$ cat src/rtl/mod16_seq_pkg.sv
// mod16_seq_pkg: shared state and mode codes for the mod-16 count sequencer
package mod16_seq_pkg;
    typedef enum logic [1:0] {
        ST_IDLE = 2'b00,
        ST_RUN  = 2'b01,
        ST_HOLD = 2'b10
    } state_t;
    localparam logic MODE_ONESHOT  = 1'b0;
    localparam logic MODE_PERIODIC = 1'b1;
endpackage

$ cat src/rtl/mod16_step_counter.sv
// mod16_step_counter: count register with enable, clear and terminal compare
module mod16_step_counter #(
    parameter int WIDTH = 4
) (
    input  logic             clk,
    input  logic             rst_n,
    input  logic             en,
    input  logic             clr,
    input  logic [WIDTH-1:0] tc,
    output logic [WIDTH-1:0] q,
    output logic             at_tc
);
    assign at_tc = q == tc;
    always_ff @(posedge clk or negedge rst_n)
        if (!rst_n) q <= '0;
        else if (clr) q <= '0;
        else if (en) q <= q + 1'b1;
endmodule

$ cat src/rtl/mod16_count_sequencer.sv
// mod16_count_sequencer: run-control FSM, prescaler and shadow registers driving the step counter
module mod16_count_sequencer
    import mod16_seq_pkg::*;
#(
    parameter int WIDTH      = 4,
    parameter int PRESCALE_W = 4
) (
    input  logic                  clk,
    input  logic                  rst_n,
    input  logic                  start,
    input  logic                  stop,
    input  logic                  pause,
    input  logic                  mode,
    input  logic [WIDTH-1:0]      tc,
    input  logic [PRESCALE_W-1:0] prescale,
    output logic [WIDTH-1:0]      q,
    output logic                  busy,
    output logic                  done
);
    state_t                state;
    logic [WIDTH-1:0]      tc_s;
    logic [PRESCALE_W-1:0] pre_s;
    logic [PRESCALE_W-1:0] pcnt;
    logic                  mode_s;
    logic                  active, launch, tick, step, at_tc, terminal;
    assign active   = state != ST_IDLE;
    assign launch   = !active && start && !stop;
    // a HOLD edge with pause low counts like a RUN edge, so a pause costs exactly its high cycles
    assign tick     = active && !stop && !pause;
    assign step     = tick && pcnt == pre_s;
    assign terminal = step && at_tc;
    always_ff @(posedge clk or negedge rst_n)
        if (!rst_n) begin
            state  <= ST_IDLE;
            tc_s   <= '0;
            pre_s  <= '0;
            mode_s <= MODE_ONESHOT;
            pcnt   <= '0;
            busy   <= 1'b0;
            done   <= 1'b0;
        end else begin
            done <= terminal;
            if (launch) begin
                tc_s   <= tc;
                pre_s  <= prescale;
                mode_s <= mode;
                pcnt   <= '0;
                state  <= ST_RUN;
                busy   <= 1'b1;
            end else if (active && stop) begin
                state <= ST_IDLE;
                busy  <= 1'b0;
            end else if (active && pause) begin
                state <= ST_HOLD;
            end else if (active) begin
                state <= ST_RUN;
                pcnt  <= step ? '0 : pcnt + 1'b1;
                if (terminal && mode_s == MODE_ONESHOT) begin
                    state <= ST_IDLE;
                    busy  <= 1'b0;
                end
            end
        end
    mod16_step_counter #(.WIDTH(WIDTH)) u_cnt (
        .clk   (clk),
        .rst_n (rst_n),
        .en    (step && !at_tc),
        .clr   (launch || (terminal && mode_s == MODE_PERIODIC)),
        .tc    (tc_s),
        .q     (q),
        .at_tc (at_tc)
    );
endmodule

$ cat config.mk
export PLATFORM = ihp-sg13g2
export DESIGN_NAME = mod16_count_sequencer
export DESIGN_NICKNAME = d
export VERILOG_FILES = /design/src/rtl/mod16_seq_pkg.sv /design/src/rtl/mod16_step_counter.sv /design/src/rtl/mod16_count_sequencer.sv
export SDC_FILE = /design/constraint.sdc
export NUM_CORES = 1
export LEC_CHECK = 0
export BUFFER_PORTS_ARGS = -buffer_cell sg13g2_buf_2
export CORE_MARGIN = 20
export CORE_UTILIZATION = 28
export DETAILED_ROUTE_END_ITERATION = 12
export PLACE_DENSITY = 0.47
export SLEW_MARGIN = 20
export SYNTH_ARGS = -nofsm -noshare
export SYNTH_HDL_FRONTEND = slang
export SYNTH_SLANG_ARGS = --single-unit
$ cat constraint.sdc
create_clock -name clk -period 1.8 [get_ports clk]
set_clock_uncertainty 0.15 [all_clocks]
set_input_delay 0.54 -clock clk [delete_from_list [all_inputs] [get_ports clk]]
set_output_delay 0.54 -clock clk [all_outputs]
set_load 0.1 [all_outputs]
==> impl_metrics.csv, run 1 <==
group,metric,value,unit
drt,first_iter_violations,29,
synth,yosysWarnings,1,
clock_tree,htree_levels,2,
clock_tree,clk_pin_slew,0.05,ns
sta,fin_crit,1.422,ns
sta,worst_pin_slew,0.2398,ns
grt,grt_use_metal2,7.167,%
synth,yosys-top-cells-area,"dfrbpq_1 (57%), xnor2_1 (9.6%), mux2_1 (9.0%), nor2_1 (4.0%), o21ai_1 (2.5%)",
pwr,power_switching,244.3,uW
finish,design_area,2108,sq um
clock_tree,worstSkewPairLatency,0.19,ns
synth,synth_comb_area_leader,"simple AND/OR/NAND/NOR gates",
finish,utilization,34.79,%
sta,drv_slew,0,
drt,vias_per_cell,5.811,
sta,relSlewSlack,90.44,%
clock_tree,clock-sinks,21,
pwr,power_frac_seq,65.8,%
floorplan,taps,0,
worst_setup_path,arrival,1.35,ns
synth,synth.avg_cell_area,20.00,sq um
sta,drv_fanout,0,
pwr,power_frac_clock,19.2,%
synth,synth_compound_area_share,3.689,%
pwr,power_leakage,0.2530,uW
placement,placed_cell_area,2019,sq um
clock_tree,cts_buffer_depth,2,
grt,grt_max_degree,9,
drt,vias,709,
grt,busiest_layer,"Metal2",
clock_tree,hold_buffers,0,
grt,grt-ovfl-total,0,
synth,synthXorXnorAreaFrac,11.17,%
outcome,outcome,"completed",
clock_tree,cts_tree,"built",
job,maxCapViolCount,0,
worst_hold_path,hp-class,"flop to flop",
worst_setup_path,worstPathRequired,1.73,ns
grt,use_metal4,0,%
worst_setup_path,end_kind,"flop",
floorplan,pin_count,20,
floorplan,core_region_area,6060,sq um
drt,drc,0,
finish,fillers,404,
floorplan,rows,20,
placement,hpwl,2340,microns
sta,final_hold_viol_count,0,
floorplan,dieWidth,120.6,microns
synth,synth_mux_area_share,8.973,%
finish,drive_gt1_share,21.31,%
pwr,p_total,1151,uW
worst_setup_path,crit_fanout,5,
pwr,switching_share,21.22,%
floorplan,initial_core_util,30.03,%
worst_setup_path,crit_path_start_kind,"primary input",
synth,synth.ff_latch_count,21,
pwr,pwr-share-comb,15.0,%
drt,dr.pass1.iters,3,
grt,antenna_found_initial,0,
synth,syn_inst,91,
floorplan,die-area,14550,sq um
sta,period_share,78.98,%
synth,synth_area_leader_cell,"dfrbpq_1",
sta,setup_violations,0,
sta,rsz0062_at_grt,"no",
sta,setup_tns,0,ns
drt,wl_per_cell,24.52,microns
synth,synth_top_area_share,56.53,%
clock_tree,cts_setup_buffers,0,
sta,timing.hold.ws,0.1671,ns
pwr,ir_drop,2.337,mV
synth,syn_area,1820,sq um
grt,grt_pass1_wl,4852,microns
finish,num-nets-final,135,
sta,clock.fmax,703.4,MHz
clock_tree,cts-buffers-inserted,5,
pwr,p_int,906.6,uW
drt,antenna_left,0,
synth,syn-num-nets,105,
synth,synth.distinct_cells,22,
worst_setup_path,crit_type,"primary input to flop",
placement,place_congestion,0.5001,
drt,routed_wl,2991,microns
placement,port-buffer-count,19,
clock_tree,cts_resized,0,
synth,synth-simple-area-share,17.35,%
synth,ys_seq_area_share,56.53,%
grt,use_metal3,5.826,%
finish,antenna-diode-count,0,
grt,grt_usage,3.214,%
clock_tree,cts_root_buf,"buf_4",
floorplan,die_h,120.6,microns
finish,syn_to_final_growth,15.85,%
pwr,power.density,546.0,nW/um^2
grt,grt_pass1_vias,797,
[cell families (layout without fill, tap and decap cells)]
group,count (synthesis),in the layout
mux,9,9
buf+inv,7,38
xor+xnor,14,14
flops,21,21
compound gates,7,7
simple gates,33,33
[placed cells by master, fill, tap and decap left out]
cell / n
dfrbpq_1: 21
buf_2: 19
xnor2_1: 12
nor2_1: 10
inv_1: 9
mux2_1: 9
o21ai_1: 5
buf_4: 5
buf_1: 5
nand2_1: 4
nand3_1: 3
nor4_1: 3
xor2_1: 2
or2_1: 2
nand4_1: 2
or3_1: 2
nor3_1: 2
or4_1: 1
nor3_2: 1
nor2b_2: 1
a21o_1: 1
and4_1: 1
nand3b_1: 1
a21oi_1: 1
[worst max-delay path, cell delays in order]
cell	delay [ns]
buf_2	0.07
or2_1	0.11
or4_1	0.24
nor4_1	0.22
xnor2_1	0.13
nor2_1	0.05
[metal layers]
metal	routed length [microns]	part of all wire, %	vias up
Metal5	0	0	-
Metal1	-	-	390
Metal4	32	1.1	0
Metal2	1429	48	313
Metal3	1529	51	6
[per-stage QoR]
stage	setup WS, ns	instances
final	0.3784	122
after global routing	0.3340	122
after CTS	0.3860	122
after detailed placement	0.1863	114
after global placement	0.1744	114
after floorplan	0.3348	91
[power groups by stage]
| stage | registers (uW) | clock network, uW | logic [uW] |
|---|---|---|---|
| 2_1_floorplan | 785 | 0 | 105 |
| 3_3_place_gp | 766 | 0 | 173 |
| 3_5_place_dp | 767 | 0 | 173 |
| 4_1_cts | 759 | 228 | 175 |
| 5_1_grt | 763 | 244 | 188 |
| 6_report | 757 | 221 | 173 |
[final timing paths]
kind                                startpoint                endpoint  slack (ns)  cells after the start
setup / recovery                          stop  u_cnt.q[2]$_DFFE_PN0P_        0.38                      6
min in group asynchronous                rst_n     pcnt[0]$_DFFE_PN0P_        0.40                      1
hold reg to reg               busy$_DFFE_PN0P_        busy$_DFFE_PN0P_        0.17                      2
setup reg to reg           pcnt[0]$_DFFE_PN0P_  u_cnt.q[2]$_DFFE_PN0P_        0.54                      5
hold / removal                busy$_DFFE_PN0P_        busy$_DFFE_PN0P_        0.17                      2
max in group asynchronous                rst_n     pcnt[2]$_DFFE_PN0P_        0.79                      2
[registers in the layout, summed over array words and instances (netlist names)]
signal and cells:
done 1, pre_s 4, pcnt 4, u_cnt.q 4, mode_s 1, tc_s 4, state 2, busy 1
[cell usage after synthesis]
cell type  instances
buf_2              1
nand4_1            2
a21o_1             1
or4_1              1
nand3_1            3
nor3_2             1
nor2b_2            1
inv_1              6
a21oi_1            1
xor2_1             2
nor3_1             2
nand2_1            4
nor2_1            10
xnor2_1           12
dfrbpq_1          21
or3_1              2
nor4_1             3
o21ai_1            5
nand3b_1           1
or2_1              2
and4_1             1
mux2_1             9
[cell type report]
type | instances | area [sq um] | area share (%)
sequential | 21 | 1029 | 48.80
clock inverter | 3 | 16.33 | 0.7745
timing repair buffer | 24 | 208.7 | 9.897
multi-input combinational | 63 | 749.3 | 35.54
inverter | 6 | 32.66 | 1.549
clock buffer | 5 | 72.58 | 3.442
Note: power is estimated with default switching activity, not from simulation.
==> inputs of run 2 (changes only) <==
Clock period 1.8 ns to 1.4 ns, I/O delays scaled along.
==> run 2 against run 1 <==
Net effect:
- utilization rose by 0.87 points
- via count rose by 2.5%
- combinational power rose by 33%
- first-iteration DRC count fell by 3.4%
- design area rose by 2.5%
- sequential share of layout area fell by 0.94 points
- total power rose by 29%
- die area did not move
- critical path type unchanged
- largest power group unchanged
- highest routed layer unchanged
==> impl_metrics.csv, run 2 (same netlist as run 1, synthesis figures left out) <==
group,metric,value,unit
placement,hpwl,2407,microns
clock_tree,cts_resized,0,
clock_tree,htree_levels,2,
floorplan,die-area,14550,sq um
drt,antenna_left,0,
sta,drv_fanout,0,
floorplan,dieWidth,120.6,microns
grt,busiest_layer,"Metal2",
placement,placed_cell_area,2072,sq um
clock_tree,clk_pin_slew,0.05,ns
job,maxCapViolCount,0,
finish,num-nets-final,140,
sta,drv_slew,0,
placement,place_ws,-0.08181,ns
worst_setup_path,critPathSlowestCell,"or4_1",
grt,grt-ovfl-total,0,
finish,design_area,2161,sq um
clock_tree,cts_setup_buffers,0,
pwr,ir_drop,2.259,mV
clock_tree,clock-sinks,21,
grt,grt_use_metal2,6.934,%
finish,final_common_cell,"buf_2",
finish,antenna-diode-count,0,
grt,use_metal4,0,%
worst_hold_path,hp-class,"flop to flop",
sta,fin_crit,1.295,ns
pwr,power.density,685.6,nW/um^2
finish,fillers,401,
floorplan,pin_count,20,
worst_setup_path,end_kind,"flop",
grt,antenna_found_initial,0,
drt,drc,0,
placement,port-buffer-count,19,
finish,final_cell_mix,"buf_2 (21), dfrbpq_1 (18), xnor2_1 (12)",
clock_tree,cts_root_buf,"buf_4",
grt,grt_usage,3.157,%
sta,rsz0062_at_grt,"no",
worst_setup_path,arrival,1.22,ns
outcome,outcome,"completed",
sta,final_hold_viol_count,0,
pwr,power_leakage,0.2513,uW
worst_setup_path,crit_family,"simple AND/OR/NAND/NOR gates",
sta,timing.final.ws_setup,0.1053,ns
clock_tree,worstSkewPairLatency,0.19,ns
floorplan,rows,20,
sta,worst_pin_slew,0.2153,ns
drt,dr.pass1.iters,2,
worst_setup_path,critPathMaxStageDelay,0.24,ns
worst_hold_path,hold_depth,2,
worst_setup_path,crit_type,"primary input to flop",
clock_tree,cts_tree,"built",
drt,routed_wl,3079,microns
finish,utilization,35.66,%
finish,syn_to_final_growth,18.74,%
finish,drive_gt1_share,25.20,%
worst_setup_path,reg2reg_depth,5,
sta,clock.fmax,772.4,MHz
placement,place_congestion,0.4836,
drt,vias_per_cell,5.724,
floorplan,initial_core_util,30.03,%
sta,relSlewSlack,91.41,%
floorplan,die_h,120.6,microns
drt,first_iter_violations,28,
grt,grt_pass1_vias,805,
floorplan,core_region_area,6060,sq um
floorplan,taps,0,
drt,vias,727,
clock_tree,hold_buffers,0,
worst_setup_path,path_depth,6,
clock_tree,cts-buffers-inserted,5,
sta,period_share,92.48,%
worst_setup_path,crit_buf_inv,1,
grt,grt_max_degree,9,
worst_setup_path,crit_path_start_kind,"primary input",
clock_tree,cts_buffer_depth,2,
drt,wl_per_cell,24.24,microns
grt,grt_pass1_wl,4759,microns
sta,setup_violations,0,
worst_setup_path,worstPathCellList,"buf_2 -> or2_1 -> or4_1 -> nor4_1 -> xnor2_1 -> nor2_1",
worst_setup_path,crit_fanout,5,
grt,use_metal3,5.801,%
worst_setup_path,worstPathRequired,1.33,ns
[run 2: layout make-up]
cell class              count  area, sq um  share of cell area [%]
flip-flops and latches     21         1034                   47.86
multi-input cells          63        749.3                   34.68
repair buffers             29        255.8                   11.84
clock inverters             3        16.33                  0.7557
inverters                   6        32.66                   1.511
clock buffers               5        72.58                   3.359
[run 2: through the flow]
stage	total power [uW]	instances	TNS, ns	hold slack (ns)
finish	1481	127	0	0.1654
global route	1548	127	0	0.1884
CTS	1501	127	0	0.1674
detailed placement	1218	119	-0.4139	0.1502
global placement	1214	119	-0.3513	0.1506
floorplan	1145	91	0	0.1411
[run 2: final timing paths]
| check | endpoint | from | slack, ns |
|---|---|---|---|
| max in group asynchronous | mode_s$_DFFE_PN0P_ | rst_n | 0.56 |
| worst min-delay path | busy$_DFFE_PN0P_ | busy$_DFFE_PN0P_ | 0.17 |
| min in group asynchronous | pcnt[0]$_DFFE_PN0P_ | rst_n | 0.29 |
| worst max register to register | u_cnt.q[3]$_DFFE_PN0P_ | pcnt[0]$_DFFE_PN0P_ | 0.13 |
| worst max-delay path | u_cnt.q[3]$_DFFE_PN0P_ | stop | 0.11 |
| worst min register to register | busy$_DFFE_PN0P_ | busy$_DFFE_PN0P_ | 0.17 |
[run 2: tightest hold or removal path: stages, from the launching register on]
cell	delay, ns
dfrbpq_1	0.19
o21ai_1	0.04
o21ai_1	0.05
[run 2: power breakdown]
part,internal [uW],switching (uW)
clock,138,138
combinational,102,128
sequential,931,45.0
total,1170,310
[run 2: layer usage]
layer,share of wire [%],vias to the layer above,wire (microns)
Metal5,0,-,0
Metal2,50,323,1542
Metal1,-,400,-
Metal4,0.49,0,15
Metal3,49,4,1521
==> inputs of run 3 (changes only) <==
Settings changed: CORE_MARGIN 20 to unset.
==> run 3 against run 2 <==
Net effect:
- wire length fell by 4.5%
- die area is 8.1% lower
- global-route usage grew 0.24 points
- critical endpoint unchanged
- largest cell class unchanged
==> impl_metrics.csv, run 3 (same netlist as run 1, synthesis figures left out) <==
group,metric,value,unit
job,maxCapViolCount,0,
drt,wl_metal2,1490,microns
pwr,pwr-share-comb,15.3,%
sta,timing.final.ws_setup,0.1220,ns
worst_hold_path,hp-class,"flop to flop",
floorplan,pin_count,20,
worst_setup_path,arrival,1.20,ns
finish,final_common_cell,"buf_2",
sta,worst_pin_slew,0.2340,ns
drt,vias,713,
floorplan,taps,0,
clock_tree,cts_resized,0,
sta,drv_fanout,0,
clock_tree,clk_pin_slew,0.05,ns
grt,grt_pass1_wl,4932,microns
finish,syn_to_final_growth,19.04,%
finish,final_cell_mix,"buf_2 (19), dfrbpq_1 (18), xnor2_1 (12)",
placement,place_congestion,0.4852,
floorplan,dieWidth,115.6,microns
drt,vias_per_cell,5.614,
grt,grt_use_metal2,8.088,%
pwr,p_total,1480,uW
sta,relSlewSlack,90.67,%
sta,setup_violations,0,
pwr,switching_share,20.81,%
finish,num-nets-final,140,
drt,drc,0,
worst_setup_path,crit_fanout,5,
floorplan,rows,20,
pwr,power_frac_seq,65.9,%
worst_setup_path,r2r_setup_slack,0.15,ns
floorplan,die_h,115.6,microns
grt,grt-ovfl-total,0,
sta,period_share,91.28,%
floorplan,initial_core_util,30.03,%
clock_tree,htree_levels,2,
drt,wl_metal3,1440,microns
placement,port-buffer-count,19,
placement,hpwl,2324,microns
worst_setup_path,crit_type,"primary input to flop",
drt,route.metal4.wl,9,microns
worst_hold_path,hold_depth,2,
clock_tree,cts_tree,"built",
drt,dr.pass1.iters,3,
grt,grt_pass1_vias,810,
clock_tree,hold_buffers,0,
sta,rsz0062_at_grt,"no",
grt,use_metal3,5.767,%
drt,antenna_left,0,
sta,fin_crit,1.278,ns
pwr,power.density,683.1,nW/um^2
placement,placed_cell_area,2077,sq um
clock_tree,cts_setup_buffers,0,
drt,routed_wl,2941,microns
drt,first_iter_violations,75,
grt,use_metal4,0,%
worst_setup_path,crit_path_start_kind,"primary input",
worst_setup_path,end_kind,"flop",
pwr,ir_drop,4.433,mV
sta,drv_slew,0,
worst_setup_path,worstPathRequired,1.32,ns
worst_setup_path,r2r_end,"u_cnt.q[3]$_DFFE_PN0P_",
finish,drive_gt1_share,23.62,%
grt,grt_usage,3.393,%
grt,busiest_layer,"Metal2",
placement,place_ws,-0.07310,ns
worst_setup_path,reg2reg_depth,5,
worst_setup_path,reg2reg_from,"pcnt[0]$_DFFE_PN0P_",
floorplan,die-area,13370,sq um
sta,timing.hold.ws,0.1601,ns
clock_tree,clock-sinks,21,
worst_hold_path,hp-start,"busy$_DFFE_PN0P_",
outcome,outcome,"completed",
pwr,power_switching,308.0,uW
drt,wl_per_cell,23.16,microns
grt,grt_max_degree,9,
grt,antenna_found_initial,0,
clock_tree,cts_buffer_depth,2,
sta,final_hold_viol_count,0,
worst_hold_path,hold_end,"busy$_DFFE_PN0P_",
clock_tree,worstSkewPairLatency,0.19,ns
pwr,p_int,1172,uW
floorplan,core_region_area,6060,sq um
sta,clock.fmax,782.5,MHz
finish,design_area,2166,sq um
clock_tree,cts-buffers-inserted,5,
finish,antenna-diode-count,0,
pwr,power_frac_clock,18.8,%
clock_tree,cts_root_buf,"buf_4",
pwr,power_leakage,0.2511,uW
run 3: changes by cell type in the layout (fill, tap and decap cells not counted):
cell / before / now
buf_4: 6 / 5
buf_8: 0 / 1
buf_2: 21 / 19
buf_1: 7 / 9
run 3: stage by stage:
| stage | util (%) | cells | TNS (ns) |
|---|---|---|---|
| 6_report | 35.75 | 127 | 0 |
| 5_1_grt | 35.75 | 127 | 0 |
| 4_1_cts | 35.75 | 127 | 0 |
| 2_1_floorplan | - | 91 | 0 |
| 3_5_place_dp | 34.28 | 119 | -0.3175 |
| 3_3_place_gp | 34.28 | 119 | -0.2810 |
run 3: cell type report:
| cell class | instances | area (sq um) |
|---|---|---|
| clock buffers | 5 | 72.58 |
| clock inverters | 3 | 16.33 |
| fillers | 400 | 3894 |
| inverters | 6 | 32.66 |
| multi-input cells | 63 | 749.3 |
| flip-flops and latches | 21 | 1034 |
| repair buffers | 29 | 261.3 |
run 3: power groups by stage:
stage               Combinational [uW]  Clock [uW]  Sequential [uW]
floorplan                          134           0             1010
global placement                   228           0              987
detailed placement                 227           0              989
CTS                                229         291              978
global route                       250         318              985
finish                             226         279              976
run 3: worst max-delay path by stage:
stage	start	end	slack, ns	cells after the start
6_report	stop	u_cnt.q[3]$_DFFE_PN0P_	0.12	6
5_1_grt	stop	u_cnt.q[3]$_DFFE_PN0P_	0.03	6
4_1_cts	stop	u_cnt.q[3]$_DFFE_PN0P_	0.13	6
3_5_place_dp	stop	u_cnt.q[2]$_DFFE_PN0P_	-0.07	6
3_3_place_gp	stop	u_cnt.q[3]$_DFFE_PN0P_	-0.07	6
2_1_floorplan	u_cnt.q[3]$_DFFE_PN0P_	busy$_DFFE_PN0P_	0.0002	5
run 3: worst max-delay path, cell delays in order:
cell and delay, ns:
buf_2 0.06, or2_1 0.11, or4_1 0.23, nor4_1 0.21, xnor2_1 0.13, nor2_1 0.05
run 3: layer usage:
metal   up-vias  part of all wire [%]
Metal1      398                     -
Metal4        0                  0.31
Metal2      313                    51
Metal5        -                     0
Metal3        2                    49
